The PDK used here is ASAP7 with modified .lib files: the timing, capacitance and power values were changed, while the .lef, .gds and wire RC files are unchanged. All results below are for the modified .lib, and differ from what the original PDK gives.

$ cat src/rtl/niosii_system_sysid_regbank.sv
// System ID register bank: read-only ID/timestamp words, a prescaled uptime
// counter with a high-word shadow, a scratch register, control and sticky status.
// Reads come back through a fixed-latency pipeline.
module niosii_system_sysid_regbank #(
  parameter logic [31:0] ID_VALUE      = 32'h0000_0000,
  parameter logic [31:0] TIMESTAMP     = 32'h0000_0000,
  parameter int unsigned READ_LATENCY  = 1,
  parameter int unsigned COUNTER_WIDTH = 64,
  parameter int unsigned PRESCALE      = 1
) (
  input  logic        clock,
  input  logic        reset_n,
  input  logic [2:0]  address,
  input  logic        read,
  input  logic        write,
  input  logic [31:0] writedata,
  input  logic [3:0]  byteenable,
  output logic [31:0] readdata,
  output logic        readdatavalid
);

  localparam int unsigned CW = COUNTER_WIDTH;
  localparam int unsigned HW = COUNTER_WIDTH - 32;
  localparam logic [15:0] PRESC_MAX = 16'(PRESCALE - 1);

  logic [CW-1:0]    cnt_q, cnt_d;
  logic [15:0]      presc_q, presc_d;
  logic [31:0]      shadow_q, shadow_d;
  logic [31:0]      scratch_q, scratch_d;
  logic             en_q, en_d;
  logic             lock_q, lock_d;
  logic             ovf_q, ovf_d;

  logic [READ_LATENCY-1:0] vld_q;
  logic [31:0]             dat_q [READ_LATENCY];

  logic        wr_scratch, wr_ctrl, clr, w1c, rd_lo;
  logic        tick, wrap;
  logic [31:0] hi_ext;
  logic [31:0] rdata;

  // Access decode; scratch writes are blocked once the lock bit is set.
  always_comb begin
    wr_scratch = write && (address == 3'd4) && !lock_q;
    wr_ctrl    = write && (address == 3'd5) && byteenable[0];
    clr        = wr_ctrl && writedata[1];
    w1c        = write && (address == 3'd6) && byteenable[0] && writedata[0];
    rd_lo      = read && (address == 3'd2);
  end

  // Uptime prescaler and counter; clear beats a coincident increment.
  always_comb begin
    tick    = en_q && (presc_q == PRESC_MAX);
    wrap    = tick && (&cnt_q) && !clr;
    cnt_d   = cnt_q;
    presc_d = presc_q;
    if (clr) begin
      cnt_d   = '0;
      presc_d = '0;
    end else if (en_q) begin
      if (tick) begin
        presc_d = '0;
        cnt_d   = cnt_q + CW'(1);
      end else begin
        presc_d = presc_q + 16'd1;
      end
    end
  end

  // Control, scratch, status and shadow next-state.
  always_comb begin
    hi_ext         = '0;
    hi_ext[HW-1:0] = cnt_q[CW-1:32];
    en_d           = wr_ctrl ? writedata[0] : en_q;
    lock_d         = lock_q | (wr_ctrl & writedata[2]);
    shadow_d       = rd_lo ? hi_ext : shadow_q;
    scratch_d      = scratch_q;
    if (wr_scratch) begin
      for (int b = 0; b < 4; b++) begin
        if (byteenable[b]) scratch_d[8*b +: 8] = writedata[8*b +: 8];
      end
    end
    if (wrap)     ovf_d = 1'b1;
    else if (w1c) ovf_d = 1'b0;
    else          ovf_d = ovf_q;
  end

  // Read mux over the pre-access register values.
  always_comb begin
    rdata = '0;
    case (address)
      3'd0:    rdata = ID_VALUE;
      3'd1:    rdata = TIMESTAMP;
      3'd2:    rdata = cnt_q[31:0];
      3'd3:    rdata = shadow_q;
      3'd4:    rdata = scratch_q;
      3'd5:    rdata = {29'd0, lock_q, 1'b0, en_q};
      3'd6:    rdata = {31'd0, ovf_q};
      default: rdata = '0;
    endcase
  end

  // Register state update with synchronous active-low reset.
  always_ff @(posedge clock) begin
    if (!reset_n) begin
      cnt_q     <= '0;
      presc_q   <= '0;
      shadow_q  <= '0;
      scratch_q <= '0;
      en_q      <= 1'b1;
      lock_q    <= 1'b0;
      ovf_q     <= 1'b0;
    end else begin
      cnt_q     <= cnt_d;
      presc_q   <= presc_d;
      shadow_q  <= shadow_d;
      scratch_q <= scratch_d;
      en_q      <= en_d;
      lock_q    <= lock_d;
      ovf_q     <= ovf_d;
    end
  end

  // Read return pipeline; idle slots carry zero so readdata is 0 when not valid.
  always_ff @(posedge clock) begin
    if (!reset_n) begin
      vld_q <= '0;
      for (int i = 0; i < int'(READ_LATENCY); i++) dat_q[i] <= '0;
    end else begin
      vld_q[0] <= read;
      dat_q[0] <= read ? rdata : 32'd0;
      for (int i = 1; i < int'(READ_LATENCY); i++) begin
        vld_q[i] <= vld_q[i-1];
        dat_q[i] <= dat_q[i-1];
      end
    end
  end

  assign readdata      = dat_q[READ_LATENCY-1];
  assign readdatavalid = vld_q[READ_LATENCY-1];

endmodule

$ cat config.mk
export PLATFORM = asap7
export DESIGN_NAME = niosii_system_sysid_regbank
export DESIGN_NICKNAME = d
export VERILOG_FILES = /design/src/rtl/niosii_system_sysid_regbank.sv
export SDC_FILE = /design/constraint.sdc
export NUM_CORES = 1
export LEC_CHECK = 0
export ABC_CLOCK_PERIOD_IN_PS = 605
export BUFFER_PORTS_ARGS = -buffer_cell BUFx2_ASAP7_75t_R
export CORE_MARGIN = 1
export CORE_UTILIZATION = 40
export CORNER = WC
export DETAILED_ROUTE_END_ITERATION = 8
export MAX_ROUTING_LAYER = M5
export PLACE_DENSITY = 0.61
export SYNTH_ARGS = -nofsm -noshare
export SYNTH_HDL_FRONTEND = slang
export SYNTH_SLANG_ARGS = --single-unit
export WC_NLDM_LIB_FILES = /design/modified/asap7sc7p5t_AO_RVT_SS_nldm_211120.lib /design/modified/asap7sc7p5t_INVBUF_RVT_SS_nldm_220122.lib /design/modified/asap7sc7p5t_OA_RVT_SS_nldm_211120.lib /design/modified/asap7sc7p5t_SIMPLE_RVT_SS_nldm_211120.lib /design/modified/asap7sc7p5t_SEQ_RVT_SS_nldm_220123.lib
$ cat constraint.sdc
# times in ps, capacitances in fF
create_clock -name clock -period 605 [get_ports clock]
set_clock_uncertainty 5 [all_clocks]
set_input_delay 30.25 -clock clock [delete_from_list [all_inputs] [get_ports clock]]
set_output_delay 30.25 -clock clock [all_outputs]
set_load 1 [all_outputs]
$ cat asap7_excerpts/config.mk
# From asap7/config.mk (excerpt)
# The design's config.mk overrides what is set with ?=.
export DONT_USE_CELLS          = *x1p*_ASAP7* *xp*_ASAP7*
export DONT_USE_CELLS          += SDF* ICG*
export IO_PLACER_H             ?= M4
export IO_PLACER_V             ?= M5
export MIN_ROUTING_LAYER       ?= M2
export MIN_CLK_ROUTING_LAYER   ?= M4
export MAX_ROUTING_LAYER       ?= M7
$ cat asap7_excerpts/tech.lef
# From asap7/lef/asap7_tech_1x_201209.lef (excerpt)
LAYER M2
  TYPE ROUTING ;
  DIRECTION HORIZONTAL ;
  WIDTH 0.018 ;
  PITCH 0.045 0.036 ;
END M2
LAYER M3
  TYPE ROUTING ;
  DIRECTION VERTICAL ;
  PITCH 0.036 ;
  WIDTH 0.018 ;
END M3
LAYER M4
  TYPE ROUTING ;
  DIRECTION HORIZONTAL ;
  PITCH 0.048 ;
  WIDTH 0.024 ;
END M4
LAYER M5
  TYPE ROUTING ;
  DIRECTION VERTICAL ;
  PITCH 0.048 ;
  WIDTH 0.024 ;
END M5
LAYER M6
  TYPE ROUTING ;
  DIRECTION HORIZONTAL ;
  PITCH 0.064 ;
  WIDTH 0.032 ;
END M6
LAYER M7
  TYPE ROUTING ;
  DIRECTION VERTICAL ;
  PITCH 0.064 ;
  WIDTH 0.032 ;
  TYPE ROUTING ;
  DIRECTION VERTICAL ;
END M7
# From asap7/lef/asap7sc7p5t_28_R_1x_220121a.lef (excerpt)
SITE asap7sc7p5t
  CLASS CORE ;
  SIZE 0.054 BY 0.270 ;
END asap7sc7p5t
$ cat asap7_excerpts/setRC.tcl
# From asap7/setRC.tcl (excerpt)
# Resistance in kohm and capacitance in fF, per um of wire. Final timing uses extracted values instead.
set_layer_rc -layer M2 -resistance 4.62311E-02 -capacitance 1.84542E-01
set_layer_rc -layer M3 -resistance 3.63251E-02 -capacitance 1.53955E-01
set_layer_rc -layer M4 -resistance 2.03083E-02 -capacitance 1.89434E-01
set_layer_rc -layer M5 -resistance 1.93005E-02 -capacitance 1.71593E-01
set_layer_rc -layer M6 -resistance 1.18619E-02 -capacitance 1.76146E-01
set_layer_rc -layer M7 -resistance 1.25311E-02 -capacitance 1.47030E-01
set_wire_rc -signal -resistance 3.23151E-02 -capacitance 1.73323E-01
set_wire_rc -clock -resistance 5.13971E-02 -capacitance 1.44549E-01
$ cat asap7_excerpts/modified/cells.lib
/* Modified .lib (not the original ASAP7 values) */
/* Excerpt of the modified library that the flow read. It holds, for a selection of cell families,
   the type with the most instances after synthesis of the first run. It also covers part of the
   worst setup path after synthesis of the first run. Delay tables are given for some arcs of that
   path, cut to the rows and columns near its slews and loads. Of an arc's conditions, only those
   that set its delay on the path are kept. Further tables are examples, with their first few index
   points only. Units and nominal conditions, the same in each file, are given once. Everything else
   is left out. */
/* /design/modified/asap7sc7p5t_AO_RVT_SS_nldm_211120.lib (modified) */
library (asap7sc7p5t_AO_RVT_SS_nldm_211120) {
  delay_model : table_lookup;
  capacitive_load_unit (1,ff);
  leakage_power_unit : "1pW";
  time_unit : "1ps";
  voltage_unit : "1V";
  nom_voltage : 0.63;
  lu_table_template (delay_template_7x7_x1) {
    variable_1 : input_net_transition;
    variable_2 : total_output_net_capacitance;
  }
  cell (AO21x1_ASAP7_75t_R) {
    area : 0.08748;
    leakage_power () {
      value : 1755.13;
    }
    pin (Y) {
      direction : output;
      function : "(A1 * A2) + (B)";
      timing () {
        related_pin : "A1";
        timing_sense : positive_unate;
        timing_type : combinational;
        cell_rise (delay_template_7x7_x1) {
          index_1 ("5, 10, 20");
          index_2 ("0.72, 1.44, 2.88");
          values ( \
            "18.1525, 22.0152, 29.1319", \
            "19.0814, 22.9464, 30.0621", \
            "20.8781, 24.7179, 31.8358" \
          );
        }
      }
    }
    pin (A1) {
      direction : input;
      capacitance : 0.514506;
    }
    pin (A2) {
      direction : input;
      capacitance : 0.528252;
    }
    pin (B) {
      direction : input;
      capacitance : 0.529141;
    }
  }
}
/* /design/modified/asap7sc7p5t_INVBUF_RVT_SS_nldm_220122.lib (modified) */
library (asap7sc7p5t_INVBUF_RVT_SS_nldm_211120) {
  lu_table_template (delay_template_7x7_x1) {
    variable_1 : input_net_transition;
    variable_2 : total_output_net_capacitance;
  }
  power_lut_template (power_template_7x7_x1) {
    variable_1 : input_transition_time;
    variable_2 : total_output_net_capacitance;
  }
  cell (BUFx2_ASAP7_75t_R) {
    area : 0.0729;
    leakage_power () {
      value : 2583.68;
    }
    pin (Y) {
      direction : output;
      function : "A";
      timing () {
        related_pin : "A";
        timing_sense : positive_unate;
        timing_type : combinational;
        cell_fall (delay_template_7x7_x1) {
          index_1 ("10, 20, 40");
          index_2 ("5.76, 11.52");
          values ( \
            "33.0893, 44.5257", \
            "35.9507, 47.4073", \
            "41.4863, 52.8241" \
          );
        }
      }
      internal_power () {
        related_pin : "A";
        rise_power (power_template_7x7_x1) {
          index_1 ("5, 10");
          index_2 ("1.44, 2.88");
          values ( \
            "0.234157, 0.244822", \
            "0.23092, 0.241228" \
          );
        }
      }
    }
    pin (A) {
      direction : input;
      capacitance : 0.430525;
    }
  }
  cell (INVx1_ASAP7_75t_R) {
    area : 0.04374;
    leakage_power () {
      value : 1138.52;
    }
    pin (Y) {
      direction : output;
      function : "!A";
      timing () {
        related_pin : "A";
        timing_sense : negative_unate;
        timing_type : combinational;
        cell_rise (delay_template_7x7_x1) {
          index_1 ("5, 10, 20");
          index_2 ("0.72, 1.44, 2.88");
          values ( \
            "7.15394, 10.5288, 17.1927", \
            "8.42796, 11.8261, 18.4976", \
            "10.9512, 14.4207, 21.1072" \
          );
        }
      }
    }
    pin (A) {
      direction : input;
      capacitance : 0.497739;
    }
  }
}
/* /design/modified/asap7sc7p5t_OA_RVT_SS_nldm_211120.lib (modified) */
library (asap7sc7p5t_OA_RVT_SS_nldm_211120) {
  lu_table_template (delay_template_7x7_x1) {
    variable_1 : input_net_transition;
    variable_2 : total_output_net_capacitance;
  }
  power_lut_template (power_template_7x7_x1) {
    variable_1 : input_transition_time;
    variable_2 : total_output_net_capacitance;
  }
  cell (OA211x2_ASAP7_75t_R) {
    area : 0.11664;
    leakage_power () {
      value : 2850.79;
    }
    pin (Y) {
      direction : output;
      function : "(A1 * B * C) + (A2 * B * C)";
      timing () {
        related_pin : "A1";
        timing_sense : positive_unate;
        timing_type : combinational;
        cell_rise (delay_template_7x7_x1) {
          index_1 ("5, 10");
          index_2 ("1.44, 2.88, 5.76");
          values ( \
            "23.0787, 27.0586, 33.7207", \
            "23.9251, 27.8952, 34.5654" \
          );
        }
      }
      internal_power () {
        related_pin : "C";
        when : "(!A1 * A2 * B)";
        rise_power (power_template_7x7_x1) {
          index_1 ("5, 10, 20");
          index_2 ("1.44, 2.88, 5.76");
          values ( \
            "0.261009, 0.267849, 0.277574", \
            "0.259782, 0.266642, 0.276458", \
            "0.257621, 0.265026, 0.274704" \
          );
        }
      }
    }
    pin (A1) {
      direction : input;
      capacitance : 0.457043;
    }
    pin (A2) {
      direction : input;
      capacitance : 0.486217;
    }
    pin (B) {
      direction : input;
      capacitance : 0.368591;
    }
    pin (C) {
      direction : input;
      capacitance : 0.378908;
    }
  }
}
/* /design/modified/asap7sc7p5t_SIMPLE_RVT_SS_nldm_211120.lib (modified) */
library (asap7sc7p5t_SIMPLE_RVT_SS_nldm_211120) {
  lu_table_template (delay_template_7x7_x1) {
    variable_1 : input_net_transition;
    variable_2 : total_output_net_capacitance;
  }
  cell (AND2x2_ASAP7_75t_R) {
    area : 0.08748;
    leakage_power () {
      value : 4223.32;
    }
    pin (Y) {
      direction : output;
      function : "(A * B)";
      timing () {
        related_pin : "B";
        timing_sense : positive_unate;
        timing_type : combinational;
        cell_rise (delay_template_7x7_x1) {
          index_1 ("10, 20");
          index_2 ("1.44, 2.88");
          values ( \
            "26.0851, 31.0854", \
            "28.9189, 33.9054" \
          );
        }
      }
    }
    pin (A) {
      direction : input;
      capacitance : 0.438546;
    }
    pin (B) {
      direction : input;
      capacitance : 0.48058;
    }
  }
  cell (NAND2x1_ASAP7_75t_R) {
    area : 0.08748;
    leakage_power () {
      value : 1897.01;
    }
    pin (Y) {
      direction : output;
      function : "(!A) + (!B)";
      timing () {
        related_pin : "A";
        timing_sense : negative_unate;
        timing_type : combinational;
        cell_rise (delay_template_7x7_x1) {
          index_1 ("5, 10, 20");
          index_2 ("0.72, 1.44, 2.88");
          values ( \
            "13.8885, 18.2924, 26.9145", \
            "15.414, 19.8557, 28.5137", \
            "18.6964, 23.1111, 31.7693" \
          );
        }
      }
    }
    pin (A) {
      direction : input;
      capacitance : 0.665927;
    }
    pin (B) {
      direction : input;
      capacitance : 0.6656;
    }
  }
  cell (NOR2x1_ASAP7_75t_R) {
    area : 0.08748;
    leakage_power () {
      value : 1893.54;
    }
    pin (Y) {
      direction : output;
      function : "(!A * !B)";
      timing () {
        related_pin : "A";
        timing_sense : negative_unate;
        timing_type : combinational;
        cell_rise (delay_template_7x7_x1) {
          index_1 ("5, 10, 20");
          index_2 ("0.72, 1.44");
          values ( \
            "7.80903, 10.4131", \
            "8.72301, 11.3464", \
            "10.3052, 12.9482" \
          );
        }
      }
    }
    pin (A) {
      direction : input;
      capacitance : 0.73336;
    }
    pin (B) {
      direction : input;
      capacitance : 0.74541;
    }
  }
  cell (OR3x1_ASAP7_75t_R) {
    area : 0.08748;
    leakage_power () {
      value : 2523.65;
    }
    pin (Y) {
      direction : output;
      function : "(A) + (B) + (C)";
    }
    pin (A) {
      direction : input;
      capacitance : 0.46131;
    }
    pin (B) {
      direction : input;
      capacitance : 0.429159;
    }
    pin (C) {
      direction : input;
      capacitance : 0.429596;
    }
  }
  cell (OR4x1_ASAP7_75t_R) {
    area : 0.10206;
    pin (Y) {
      direction : output;
      function : "(A) + (B) + (C) + (D)";
      timing () {
        related_pin : "A";
        timing_sense : positive_unate;
        timing_type : combinational;
        cell_fall (delay_template_7x7_x1) {
          index_1 ("10, 20, 40, 80");
          index_2 ("0.72, 1.44, 2.88");
          values ( \
            "50.6596, 56.9817, 67.0799", \
            "52.3696, 58.6737, 68.78", \
            "57.2389, 63.5329, 73.6193", \
            "67.2633, 73.7112, 83.9587" \
          );
        }
      }
    }
    pin (A) {
      direction : input;
      capacitance : 0.46535;
    }
    pin (B) {
      direction : input;
      capacitance : 0.428299;
    }
    pin (C) {
      direction : input;
      capacitance : 0.424917;
    }
    pin (D) {
      direction : input;
      capacitance : 0.440955;
    }
  }
  cell (OR5x1_ASAP7_75t_R) {
    area : 0.11664;
    pin (Y) {
      direction : output;
      function : "(A) + (B) + (C) + (D) + (E)";
      timing () {
        related_pin : "D";
        timing_sense : positive_unate;
        timing_type : combinational;
        cell_fall (delay_template_7x7_x1) {
          index_1 ("40, 80, 160");
          index_2 ("0.72, 1.44");
          values ( \
            "75.9131, 82.9926", \
            "81.584, 88.6694", \
            "89.0666, 96.4455" \
          );
        }
      }
    }
    pin (A) {
      direction : input;
      capacitance : 0.405769;
    }
    pin (B) {
      direction : input;
      capacitance : 0.365181;
    }
    pin (C) {
      direction : input;
      capacitance : 0.363883;
    }
    pin (D) {
      direction : input;
      capacitance : 0.364958;
    }
    pin (E) {
      direction : input;
      capacitance : 0.396203;
    }
  }
  cell (XNOR2x2_ASAP7_75t_R) {
    area : 0.16038;
    leakage_power () {
      value : 6789.52;
    }
    pin (Y) {
      direction : output;
      function : "(A * B) + (!A * !B)";
    }
    pin (A) {
      direction : input;
      capacitance : 0.893169;
    }
    pin (B) {
      direction : input;
      capacitance : 0.850203;
    }
  }
  cell (XOR2x2_ASAP7_75t_R) {
    area : 0.16038;
    pin (Y) {
      direction : output;
      function : "(A * !B) + (!A * B)";
      timing () {
        related_pin : "B";
        timing_sense : negative_unate;
        timing_type : combinational;
        when : "A";
        cell_rise (delay_template_7x7_x1) {
          index_1 ("10, 20, 40");
          index_2 ("1.44, 2.88, 5.76");
          values ( \
            "48.7666, 54.6251, 64.7277", \
            "52.2259, 58.0893, 68.183", \
            "58.7346, 64.5819, 74.6925" \
          );
        }
      }
    }
    pin (A) {
      direction : input;
      capacitance : 0.838782;
    }
    pin (B) {
      direction : input;
      capacitance : 0.892144;
    }
  }
}
/* /design/modified/asap7sc7p5t_SEQ_RVT_SS_nldm_220123.lib (modified) */
library (asap7sc7p5t_SEQ_RVT_SS_nldm_220123) {
  lu_table_template (delay_template_7x7) {
    variable_1 : input_net_transition;
    variable_2 : total_output_net_capacitance;
  }
  power_lut_template (passive_power_template_7x1) {
    variable_1 : input_transition_time;
  }
  cell (DFFHQNx1_ASAP7_75t_R) {
    area : 0.2916;
    leakage_power () {
      value : 4313.09;
    }
    pin (QN) {
      direction : output;
      function : "IQN";
      timing () {
        related_pin : "CLK";
        timing_sense : non_unate;
        timing_type : rising_edge;
        cell_fall (delay_template_7x7) {
          index_1 ("5, 10, 20");
          index_2 ("1.44, 2.88, 5.76");
          values ( \
            "54.076, 63.2306, 76.5583", \
            "55.3421, 64.5058, 77.8372", \
            "57.8752, 67.0323, 80.3691" \
          );
        }
      }
    }
    pin (CLK) {
      direction : input;
      capacitance : 0.30818;
      internal_power () {
        when : "(!D * !QN)";
        fall_power (passive_power_template_7x1) {
          index_1 ("5, 10");
          values ( \
            "0.528023, 0.525563" \
          );
        }
      }
    }
    pin (D) {
      direction : input;
      capacitance : 0.362061;
    }
    ff (IQN,IQNN) {
      clocked_on : "CLK";
      next_state : "!D";
    }
  }
}
Results with the modified .lib:
## The excerpt's cells in the synthesized netlist of the first run

Cells by type:

| cell | number | area (um^2) |
|---|---|---|
| DFFHQNx1 | 180 | 52.488 |
| BUFx2 | 119 | 8.675 |
| INVx1 | 88 | 3.849 |
| AND2x2 | 87 | 7.611 |
| NAND2x1 | 83 | 7.261 |
| OA211x2 | 67 | 7.815 |
| OR3x1 | 46 | 4.024 |
| OR4x1 | 42 | 4.287 |
| AO21x1 | 36 | 3.149 |
| XNOR2x2 | 35 | 5.613 |
| NOR2x1 | 21 | 1.837 |
| OR5x1 | 17 | 1.983 |
| XOR2x2 | 14 | 2.245 |
| other types (18) | 181 | 19.610 |
| all cells | 1016 | 130.447 |

## Slew, load and delay along the worst setup path after synthesis of the first run

Ideal clock, no wire load.

- Path type: reg2reg
- Launch clock arrival: 0.0 ps

Arcs:

| cell | pins | transitions | input transition (ps) | fanout | output load (fF) | arc delay (ps) |
|---|---|---|---|---|---|---|
| DFFHQNx1 | CLK->QN | rise->fall | 0.0 | 4 | 2.20 | 57.7 |
| OR4x1 | C->Y | fall->fall | 33.6 | 5 | 2.92 | 77.7 |
| OR5x1 | D->Y | fall->fall | 44.6 | 3 | 1.39 | 83.1 |
| OR3x1 | A->Y | fall->fall | 33.6 | 3 | 1.26 | 51.1 |
| BUFx2 | A->Y | fall->fall | 24.4 | 10 | 6.07 | 37.8 |
| OR4x1 | A->Y | fall->fall | 29.3 | 1 | 0.88 | 56.1 |
| XOR2x2 | B->Y | fall->rise | 24.2 | 1 | 0.48 | 49.7 |
| AND2x2 | B->Y | rise->rise | 13.3 | 1 | 0.36 | 23.3 |

- Data arrival time: 436.4 ps
- Required time: 580.8 ps
- Path slack: 144.4 ps

Results with the modified .lib:
==> results.json, run 1 <==
{
  "p_leak_nw": 2920,
  "p_clk_share_pct": 41.7,
  "cts_tree": "built",
  "setup-violations-final": 0,
  "drc": 0,
  "cellPowerDensity_nw_per_um2": 4940,
  "grt_overflow": 0,
  "cts_buffers": 17,
  "drive_gt1_share_pct": 38.5,
  "holdBufCountCts": 68,
  "grt_pass1_wl_um": 4110,
  "holdWs_ps": 7.96,
  "final_hold_viol_count": 0,
  "die_x_um": 20.1,
  "swShare_pct": 15.6,
  "cp.required_ps": 683,
  "internal_power_mw": 0.586,
  "syn_avg_cell_area_sq_um": 0.128,
  "grt_max_degree": 79,
  "drt_iter0_markers": 156,
  "via_per_inst": 7.16,
  "combPwrFrac_pct": 9.5,
  "reg2reg_slack_ps": 105,
  "finalMaxSlewViolations": 0,
  "placeableCoreArea_sq_um": 320,
  "fin_crit_ps": 500,
  "period_share_pct": 82.6,
  "synthArstFlopShare_pct": 0,
  "cts_max_level": 4,
  "yosys_register_bits": 180,
  "status": "complete, no violations",
  "yosysWarningCount": 1,
  "cp.arrival_ps": 578,
  "utilization_pct": 44.1,
  "root_buffer": "BUFx4",
  "n_antenna_cell": 0,
  "setup_tns_ps": 0,
  "wl_um": 2640,
  "ys.flop_type": "DFFHQNx1",
  "syn_inst": 1016,
  "final_nets": 1105,
  "clkSinkCount": 180,
  "clk_latency_ps": 91,
  "synth_seq_area_share_pct": 40.2,
  "cp-start-kind": "register",
  "grt_usage_pct": 10.3,
  "yosysUniqueCellTypes": 31,
  "io-pin-count": 76,
  "dp_slack_ps": 115,
  "grt_pass1_vias": 7733,
  "fin_ws_ps": 105,
  "fmax_mhz": 2000,
  "finalPower_mw": 0.698,
  "peakVddDrop_v": 0.00209,
  "hold_class": "in -> reg",
  "areaGrowthSynthToFinish_pct": 8.39,
  "rows": 66,
  "die-area_sq_um": 402,
  "clkSlewWorstSetupHoldPaths_ps": 19,
  "place_congestion": 0.620,
  "post-cts-setup-buffer-count": 0,
  "synth_area_sq_um": 130,
  "syn-num-nets": 1059,
  "wl_per_cell_um": 2.19,
  "worstMarginPinSlew_ps": 244,
  "path_class": "reg -> reg",
  "initial_core_util_pct": 40.7,
  "seq_power_share_pct": 48.8,
  "crit_path_max_fanout": 7,
  "firstDrtPassIters": 4,
  "io_buffers": 75,
  "fp.dieH_um": 20.1,
  "drtAntennaViolNets": 0,
  "vias": 8640,
  "end_kind": "register",
  "max_slew_margin_pct": 23.6,
  "place_hpwl_um": 1860,
  "grt_setup_unrepaired": "false",
  "maxCapViolCount": 0,
  "ctsResizeCount": 0,
  "p_sw_mw": 0.109,
  "cts_buffer_depth": 2
}
layout make-up:
type	count	area, sq um
Tap cell	132	3.85
Sequential cell	180	52.5
Inverter	88	3.85
Timing Repair Buffer	150	11.1
Clock inverter	6	0.496
Fill cell	1562	179
Multi-Input combinational cell	625	65.0
Clock buffer	25	4.65
sequential cells by signal, indices dropped and copies added (netlist names):
| register | count |
|---|---|
| dat_q | 32 |
| presc_q | 16 |
| cnt_q | 64 |
| readdatavalid | 1 |
| shadow_q | 32 |
| scratch_q | 32 |
| ovf_q | 1 |
| en_q | 1 |
| lock_q | 1 |
through the flow:
step | std cells | cell area (sq um)
2_1_floorplan | 1016 | 130
3_3_place_gp | 1107 | 131
3_5_place_dp | 1107 | 131
4_1_cts | 1206 | 141
5_1_grt | 1206 | 141
6_report | 1206 | 141
power by group through the flow:
stage	logic, mW	clock network, mW	registers [mW]
2_1_floorplan	0.0526	0	0.349
3_3_place_gp	0.0574	0	0.350
3_5_place_dp	0.0573	0	0.350
4_1_cts	0.0660	0.294	0.341
5_1_grt	0.0690	0.302	0.341
6_report	0.0660	0.291	0.341
logic make-up after synthesis:
family,synth area share (%)
and+or+nand+nor,29.1
DFF,40.2
xor gates and xnor gates,6.43
AOI/OAI and AO/OA,14.2
buffers and inverters,9.96
cell usage after synthesis, drive strengths merged (5+ instances only):
cell type    n  area (sq um)
OA211       67          7.81
AO21        36          3.15
AND2        87          7.61
OAI21       13          1.52
BUF        123          9.14
XOR2        14          2.25
NAND2       83          7.26
AOI21        7         0.816
OR2         18          1.57
NOR2        21          1.84
INV         88          3.85
OR4         45          4.64
DFFHQN     180          52.5
OR3         46          4.02
AND3        75          6.60
XNOR2       38          6.14
AND5         5         0.583
AND4        11          1.12
OAI22       30          4.37
OR5         18          2.11
critical path, cell delays in order (launching register included):
cell      delay [ps]
DFFHQNx1          75
OR4x1             75
OR5x1             97
OR4x1             63
OR4x1             96
OR3x1             58
AND3x2            24
per-layer routing:
layer,vias up,GRT usage [%],routed length (um)
M1,3503,-,-
M5,0,1.72,52
M6,0,-,0
M4,56,1.91,170
M3,359,15.4,1250
M7,-,-,0
M2,4722,19.5,1160
layout by cell type, fill, tap and decap left out, types with 3 or more instances in the layout:
master,synthesis,final
NAND2x1,83,83
BUFx3,2,6
OR4x2,3,3
AND4x1,11,11
OA21x2,4,4
DFFHQNx1,180,180
OR2x2,18,18
INVx3,0,4
NOR2x1,21,21
BUFx6f,2,4
OA211x2,67,67
AOI21x1,7,7
AND5x1,5,5
XOR2x2,14,14
XNOR2x1,3,3
AND3x2,3,3
AO21x1,36,36
OAI22x1,30,30
INVx1,88,88
BUFx10,0,16
OAI21x1,13,13
AND2x2,87,87
XNOR2x2,35,35
BUFx2,119,145
OR3x1,46,46
OR4x1,42,42
AND3x1,72,72
OR5x1,17,17
path summary, 6_finish.rpt:
check | from | cells past startpoint | end
setup / recovery | cnt_q[26] | 6 | cnt_q[49]
hold / removal | writedata[1] | 4 | cnt_q[62]
setup reg to reg | cnt_q[26] | 6 | cnt_q[49]
hold reg to reg | lock_q | 1 | lock_q
Note: power is estimated with default switching activity, not from simulation.
==> inputs of run 2 (changes only) <==
- ABC_CLOCK_PERIOD_IN_PS: 605 -> 470
- clock period: 605 -> 470 ps (I/O delays scaled with it)
Results with the modified .lib:
==> results.json, run 2 (synthesis gave the netlist of run 1 again) <==
{
  "startpoint": "cnt_q[20]",
  "layout_common_cells": "BUFx2, DFFHQNx1, INVx1",
  "grt_overflow": 0,
  "route.m3.wl_um": 1300,
  "drt_iter0_markers": 201,
  "placeableCoreArea_sq_um": 320,
  "utilization_pct": 46.7,
  "hold_class": "in -> reg",
  "drtAntennaViolNets": 0,
  "reg2reg_slack_ps": 8,
  "drive_gt1_share_pct": 43.6,
  "n_antenna_cell": 0,
  "cp-start-kind": "register",
  "largest_reg_flops": 64,
  "fin_crit_ps": 462,
  "clk_latency_ps": 90,
  "path_class": "reg -> reg",
  "max_slew_margin_pct": 28.1,
  "io-pin-count": 76,
  "end_kind": "register",
  "grt_pass1_wl_um": 4310,
  "period_share_pct": 98.2,
  "rows": 66,
  "wl_um": 2760,
  "via_per_inst": 7.09,
  "setup-violations-final": 0,
  "r2r_cells": 7,
  "r2r-end": "cnt_q[61]",
  "top_register": "cnt_q",
  "wl_m2_um": 1210,
  "crit_slowest_cell": "OR5x1",
  "drc": 0,
  "worstPathCellList": "OR4x1, OR5x1, OR4x1, OR4x1, BUFx3, OR3x1, AND3x2",
  "grt_max_degree": 79,
  "die-area_sq_um": 402,
  "final_hold_viol_count": 0,
  "vias": 9218,
  "die_x_um": 20.1,
  "cp.arrival_ps": 540,
  "final_nets": 1198,
  "clkSlewWorstSetupHoldPaths_ps": 17,
  "crit_end": "cnt_q[61]",
  "cellPowerDensity_nw_per_um2": 6270,
  "p_leak_nw": 3210,
  "cp.required_ps": 548,
  "crit_path_max_fanout": 7,
  "place_congestion": 0.633,
  "final_area_sq_um": 150,
  "cts_buffer_depth": 2,
  "cts_max_level": 4,
  "maxCapViolCount": 0,
  "grt_usage_pct": 10.8,
  "status": "complete, no violations",
  "io_buffers": 75,
  "root_buffer": "BUFx4",
  "cts_buffers": 17,
  "clkSinkCount": 180,
  "grt_pass1_vias": 8176,
  "peakVddDrop_v": 0.00417,
  "initial_core_util_pct": 40.7,
  "finalMaxSlewViolations": 0,
  "fp.dieH_um": 20.1,
  "firstDrtPassIters": 4,
  "areaGrowthSynthToFinish_pct": 14.7,
  "place_hpwl_um": 1970,
  "fmax_mhz": 2170,
  "wl_per_cell_um": 2.12,
  "setup_tns_ps": 0,
  "r2r-start": "cnt_q[20]",
  "cpPeakStageDelay_ps": 86,
  "grt_setup_unrepaired": "false",
  "m4WireLength_um": 187,
  "cpMostUsedCell": "OR4x1",
  "worstMarginPinSlew_ps": 230,
  "cts_tree": "built",
  "place_area_sq_um": 136
}
-- run 2: cell count changes in the layout (fill, tap and decap cells not counted) --
cell / delta
BUFx12f: +1
BUFx8: +2
OR3x2: +1
BUFx2: +35
OR3x1: -1
BUFx6f: +3
INVx5: -1
BUFx3: +54
-- run 2: power by group --
group          switching [mW]  internal, mW  leakage [nW]
logic                  0.0333        0.0581          2430
clock network           0.106         0.300           155
registers             0.00399         0.433           626
-- run 2: metrics by stage --
step	power, mW	hold slack [ps]	setup WS [ps]	instances
floorplan	0.516	30.2	9.40	1016
global placement	0.529	51.0	16.0	1163
detailed placement	0.529	53.1	12.6	1163
CTS	0.941	0.635	6.45	1298
global route	0.955	1.04	1.14	1300
finish	0.938	3.81	8.39	1300
-- run 2: worst min path at each step --
| stage | startpoint | endpoint | depth (start not counted) |
|---|---|---|---|
| after floorplan | writedata[2] | lock_q | 2 |
| after global placement | lock_q | lock_q | 1 |
| after detailed placement | lock_q | lock_q | 1 |
| after CTS | read | readdatavalid | 2 |
| after global routing | writedata[1] | cnt_q[62] | 4 |
| final | writedata[1] | cnt_q[62] | 4 |
-- run 2: critical path: cells and delay by family (launching register included) --
kind / cells / cell delay [ps]
AND/OR/NAND/NOR: 6 / 345
buffers and inverters: 1 / 32
flip-flops: 1 / 72
-- run 2: what timing repair did --
item / in CTS / in global routing
hold buffers: 103 / 1
setup endpoints to repair: 0 / 3
setup buffers: 0 / 1
endpoints found under the hold margin: 37 / 1
gates resized for setup: 0 / 1
-- run 2: cell type report --
class | instances | area [sq um]
Clock buffer | 27 | 5.19
Clock inverter | 5 | 0.394
Fill cell | 1569 | 171
Inverter | 88 | 3.85
Multi-Input combinational cell | 625 | 65.0
Sequential cell | 180 | 52.5
Tap cell | 132 | 3.85
Timing Repair Buffer | 243 | 18.9
-- run 2: layer usage --
metal	track usage [%]	share of wire, %	up-vias
M7	-	0	-
M3	16.1	47	449
M5	1.93	2.2	0
M4	1.88	6.8	63
M1	-	-	3689
M2	20.6	44	5017
M6	-	0	0
==> inputs of run 3 (changes only) <==
- CTS_BUF_LIST: default -> BUFx8_ASAP7_75t_R
- SETUP_SLACK_MARGIN: default -> 50.0
Results with the modified .lib:
==> results.json, run 3 (synthesis gave the netlist of run 1 again) <==
{
  "final_nets": 1167,
  "finalPower_mw": 0.835,
  "worstMarginPinSlew_ps": 166,
  "grt_pass1_vias": 8090,
  "io_buffers": 75,
  "cpPeakStageDelay_ps": 88,
  "grt_overflow": 0,
  "cp_top_family": "simple AND/OR/NAND/NOR gates",
  "clkSinkCount": 180,
  "drtAntennaViolNets": 0,
  "place_hpwl_um": 2020,
  "nFillCells": 1593,
  "crit_path_max_fanout": 6,
  "cellPowerDensity_nw_per_um2": 5700,
  "final_area_sq_um": 147,
  "clkSlewWorstSetupHoldPaths_ps": 19,
  "via_per_inst": 7.09,
  "final_hold_viol_count": 0,
  "setup_tns_ps": 0,
  "grt_setup_unrepaired": "true",
  "drt_iter0_markers": 260,
  "cp.required_ps": 516,
  "placeableCoreArea_sq_um": 320,
  "grt_usage_pct": 10.9,
  "route.m3.wl_um": 1330,
  "m4WireLength_um": 176,
  "firstDrtPassIters": 4,
  "p_leak_nw": 3120,
  "utilization_pct": 45.7,
  "drc": 0,
  "wl_per_cell_um": 2.19,
  "hold_class": "in -> reg",
  "cts_buffer_depth": 2,
  "io-pin-count": 76,
  "grt_pass1_wl_um": 4330,
  "critical_path_buf_inv_count": 0,
  "layout_common_cells": "DFFHQNx1, BUFx2, INVx1",
  "die-area_sq_um": 402,
  "top_register": "cnt_q",
  "setup-violations-final": 0,
  "rows": 66,
  "finalMaxSlewViolations": 0,
  "vias": 8996,
  "peakVddDrop_v": 0.00316,
  "maxCapViolCount": 0,
  "worstPathCellList": "OR4x1, OR5x1, OR3x1, OR3x1, OR5x1, NAND2x1",
  "fp.dieH_um": 20.1,
  "areaGrowthSynthToFinish_pct": 12.3,
  "clk_latency_ps": 68,
  "cts_max_level": 4,
  "fin_crit_ps": 446,
  "max_slew_margin_pct": 48.0,
  "cp-start-kind": "register",
  "grt_max_degree": 65,
  "wl_m2_um": 1230,
  "root_buffer": "BUFx8",
  "final_common_cell": "DFFHQNx1",
  "initial_core_util_pct": 40.7,
  "cp.arrival_ps": 492,
  "wl_um": 2780,
  "die_x_um": 20.1,
  "fmax_mhz": 2240,
  "crit_slowest_cell": "OR5x1",
  "cts_tree": "built",
  "path_class": "reg -> reg",
  "cts_buffers": 17,
  "end_kind": "register",
  "status": "complete, no violations",
  "place_area_sq_um": 136,
  "period_share_pct": 94.8,
  "drive_gt1_share_pct": 41.7,
  "largest_reg_flops": 64,
  "n_antenna_cell": 0,
  "place_congestion": 0.641
}
[run 3: cell types whose count changed in the layout (fill, tap and decap cells not counted), moves of 2 or more]
cell | previous run | this run
BUFx10 | 16 | 0
BUFx12f | 3 | 0
BUFx2 | 180 | 129
BUFx3 | 60 | 77
BUFx6f | 7 | 5
BUFx8 | 3 | 21
INVx1 | 88 | 91
[run 3: final timing paths]
check / depth (start not counted) / slack [ps] / to / startpoint
hold reg to reg: 1 / 56 / presc_q[10] / presc_q[10]
setup / recovery: 6 / 24 / ovf_q / cnt_q[6]
setup reg to reg: 6 / 24 / ovf_q / cnt_q[6]
hold / removal: 3 / 4 / scratch_q[5] / writedata[5]
[run 3: layer usage]
layer | share of wire, % | GRT usage [%] | vias to the layer above
M7 | 0 | - | -
M6 | 0 | - | 0
M5 | 1.7 | 1.90 | 0
M4 | 6.3 | 1.89 | 51
M3 | 48 | 16.3 | 384
M2 | 44 | 20.7 | 4936
M1 | - | - | 3625
[run 3: report_power, final]
group	switching [mW]	total [mW]	internal (mW)
combinational	0.0334	0.0909	0.0551
clock	0.0973	0.307	0.210
sequential	0.00374	0.437	0.432
[run 3: cell type report]
| class | count | area [sq um] | area share [%] |
|---|---|---|---|
| Multi-Input combinational cell | 625 | 65.0 | 44.4 |
| Sequential cell | 180 | 52.5 | 35.8 |
| Timing Repair Buffer | 212 | 17.0 | 11.6 |
| Inverter | 88 | 3.85 | 2.63 |
| Tap cell | 132 | 3.85 | 2.63 |
| Clock buffer | 21 | 3.67 | 2.51 |
| Clock inverter | 10 | 0.671 | 0.458 |
[run 3: tightest hold or removal path, stage by stage]
cell and delay, ps:
BUFx2 18, BUFx2 21, OA211x2 28
[run 3: repair_timing]
action,4_1_cts,5_1_grt
hold buffers,35,19
endpoints found under the hold margin,34,19
setup buffers,19,4
setup endpoints to repair,23,31
gates resized for setup,1,4
pin swaps,22,21
[run 3: through the flow]
stage	setup slack [ps]	hold WS (ps)	cells
finish	24.3	4.16	1268
global route	12.0	0.116	1268
detailed placement	10.6	53.0	1160
CTS	22.0	0.0192	1245
floorplan	21.4	30.2	1016
global placement	16.8	51.8	1160
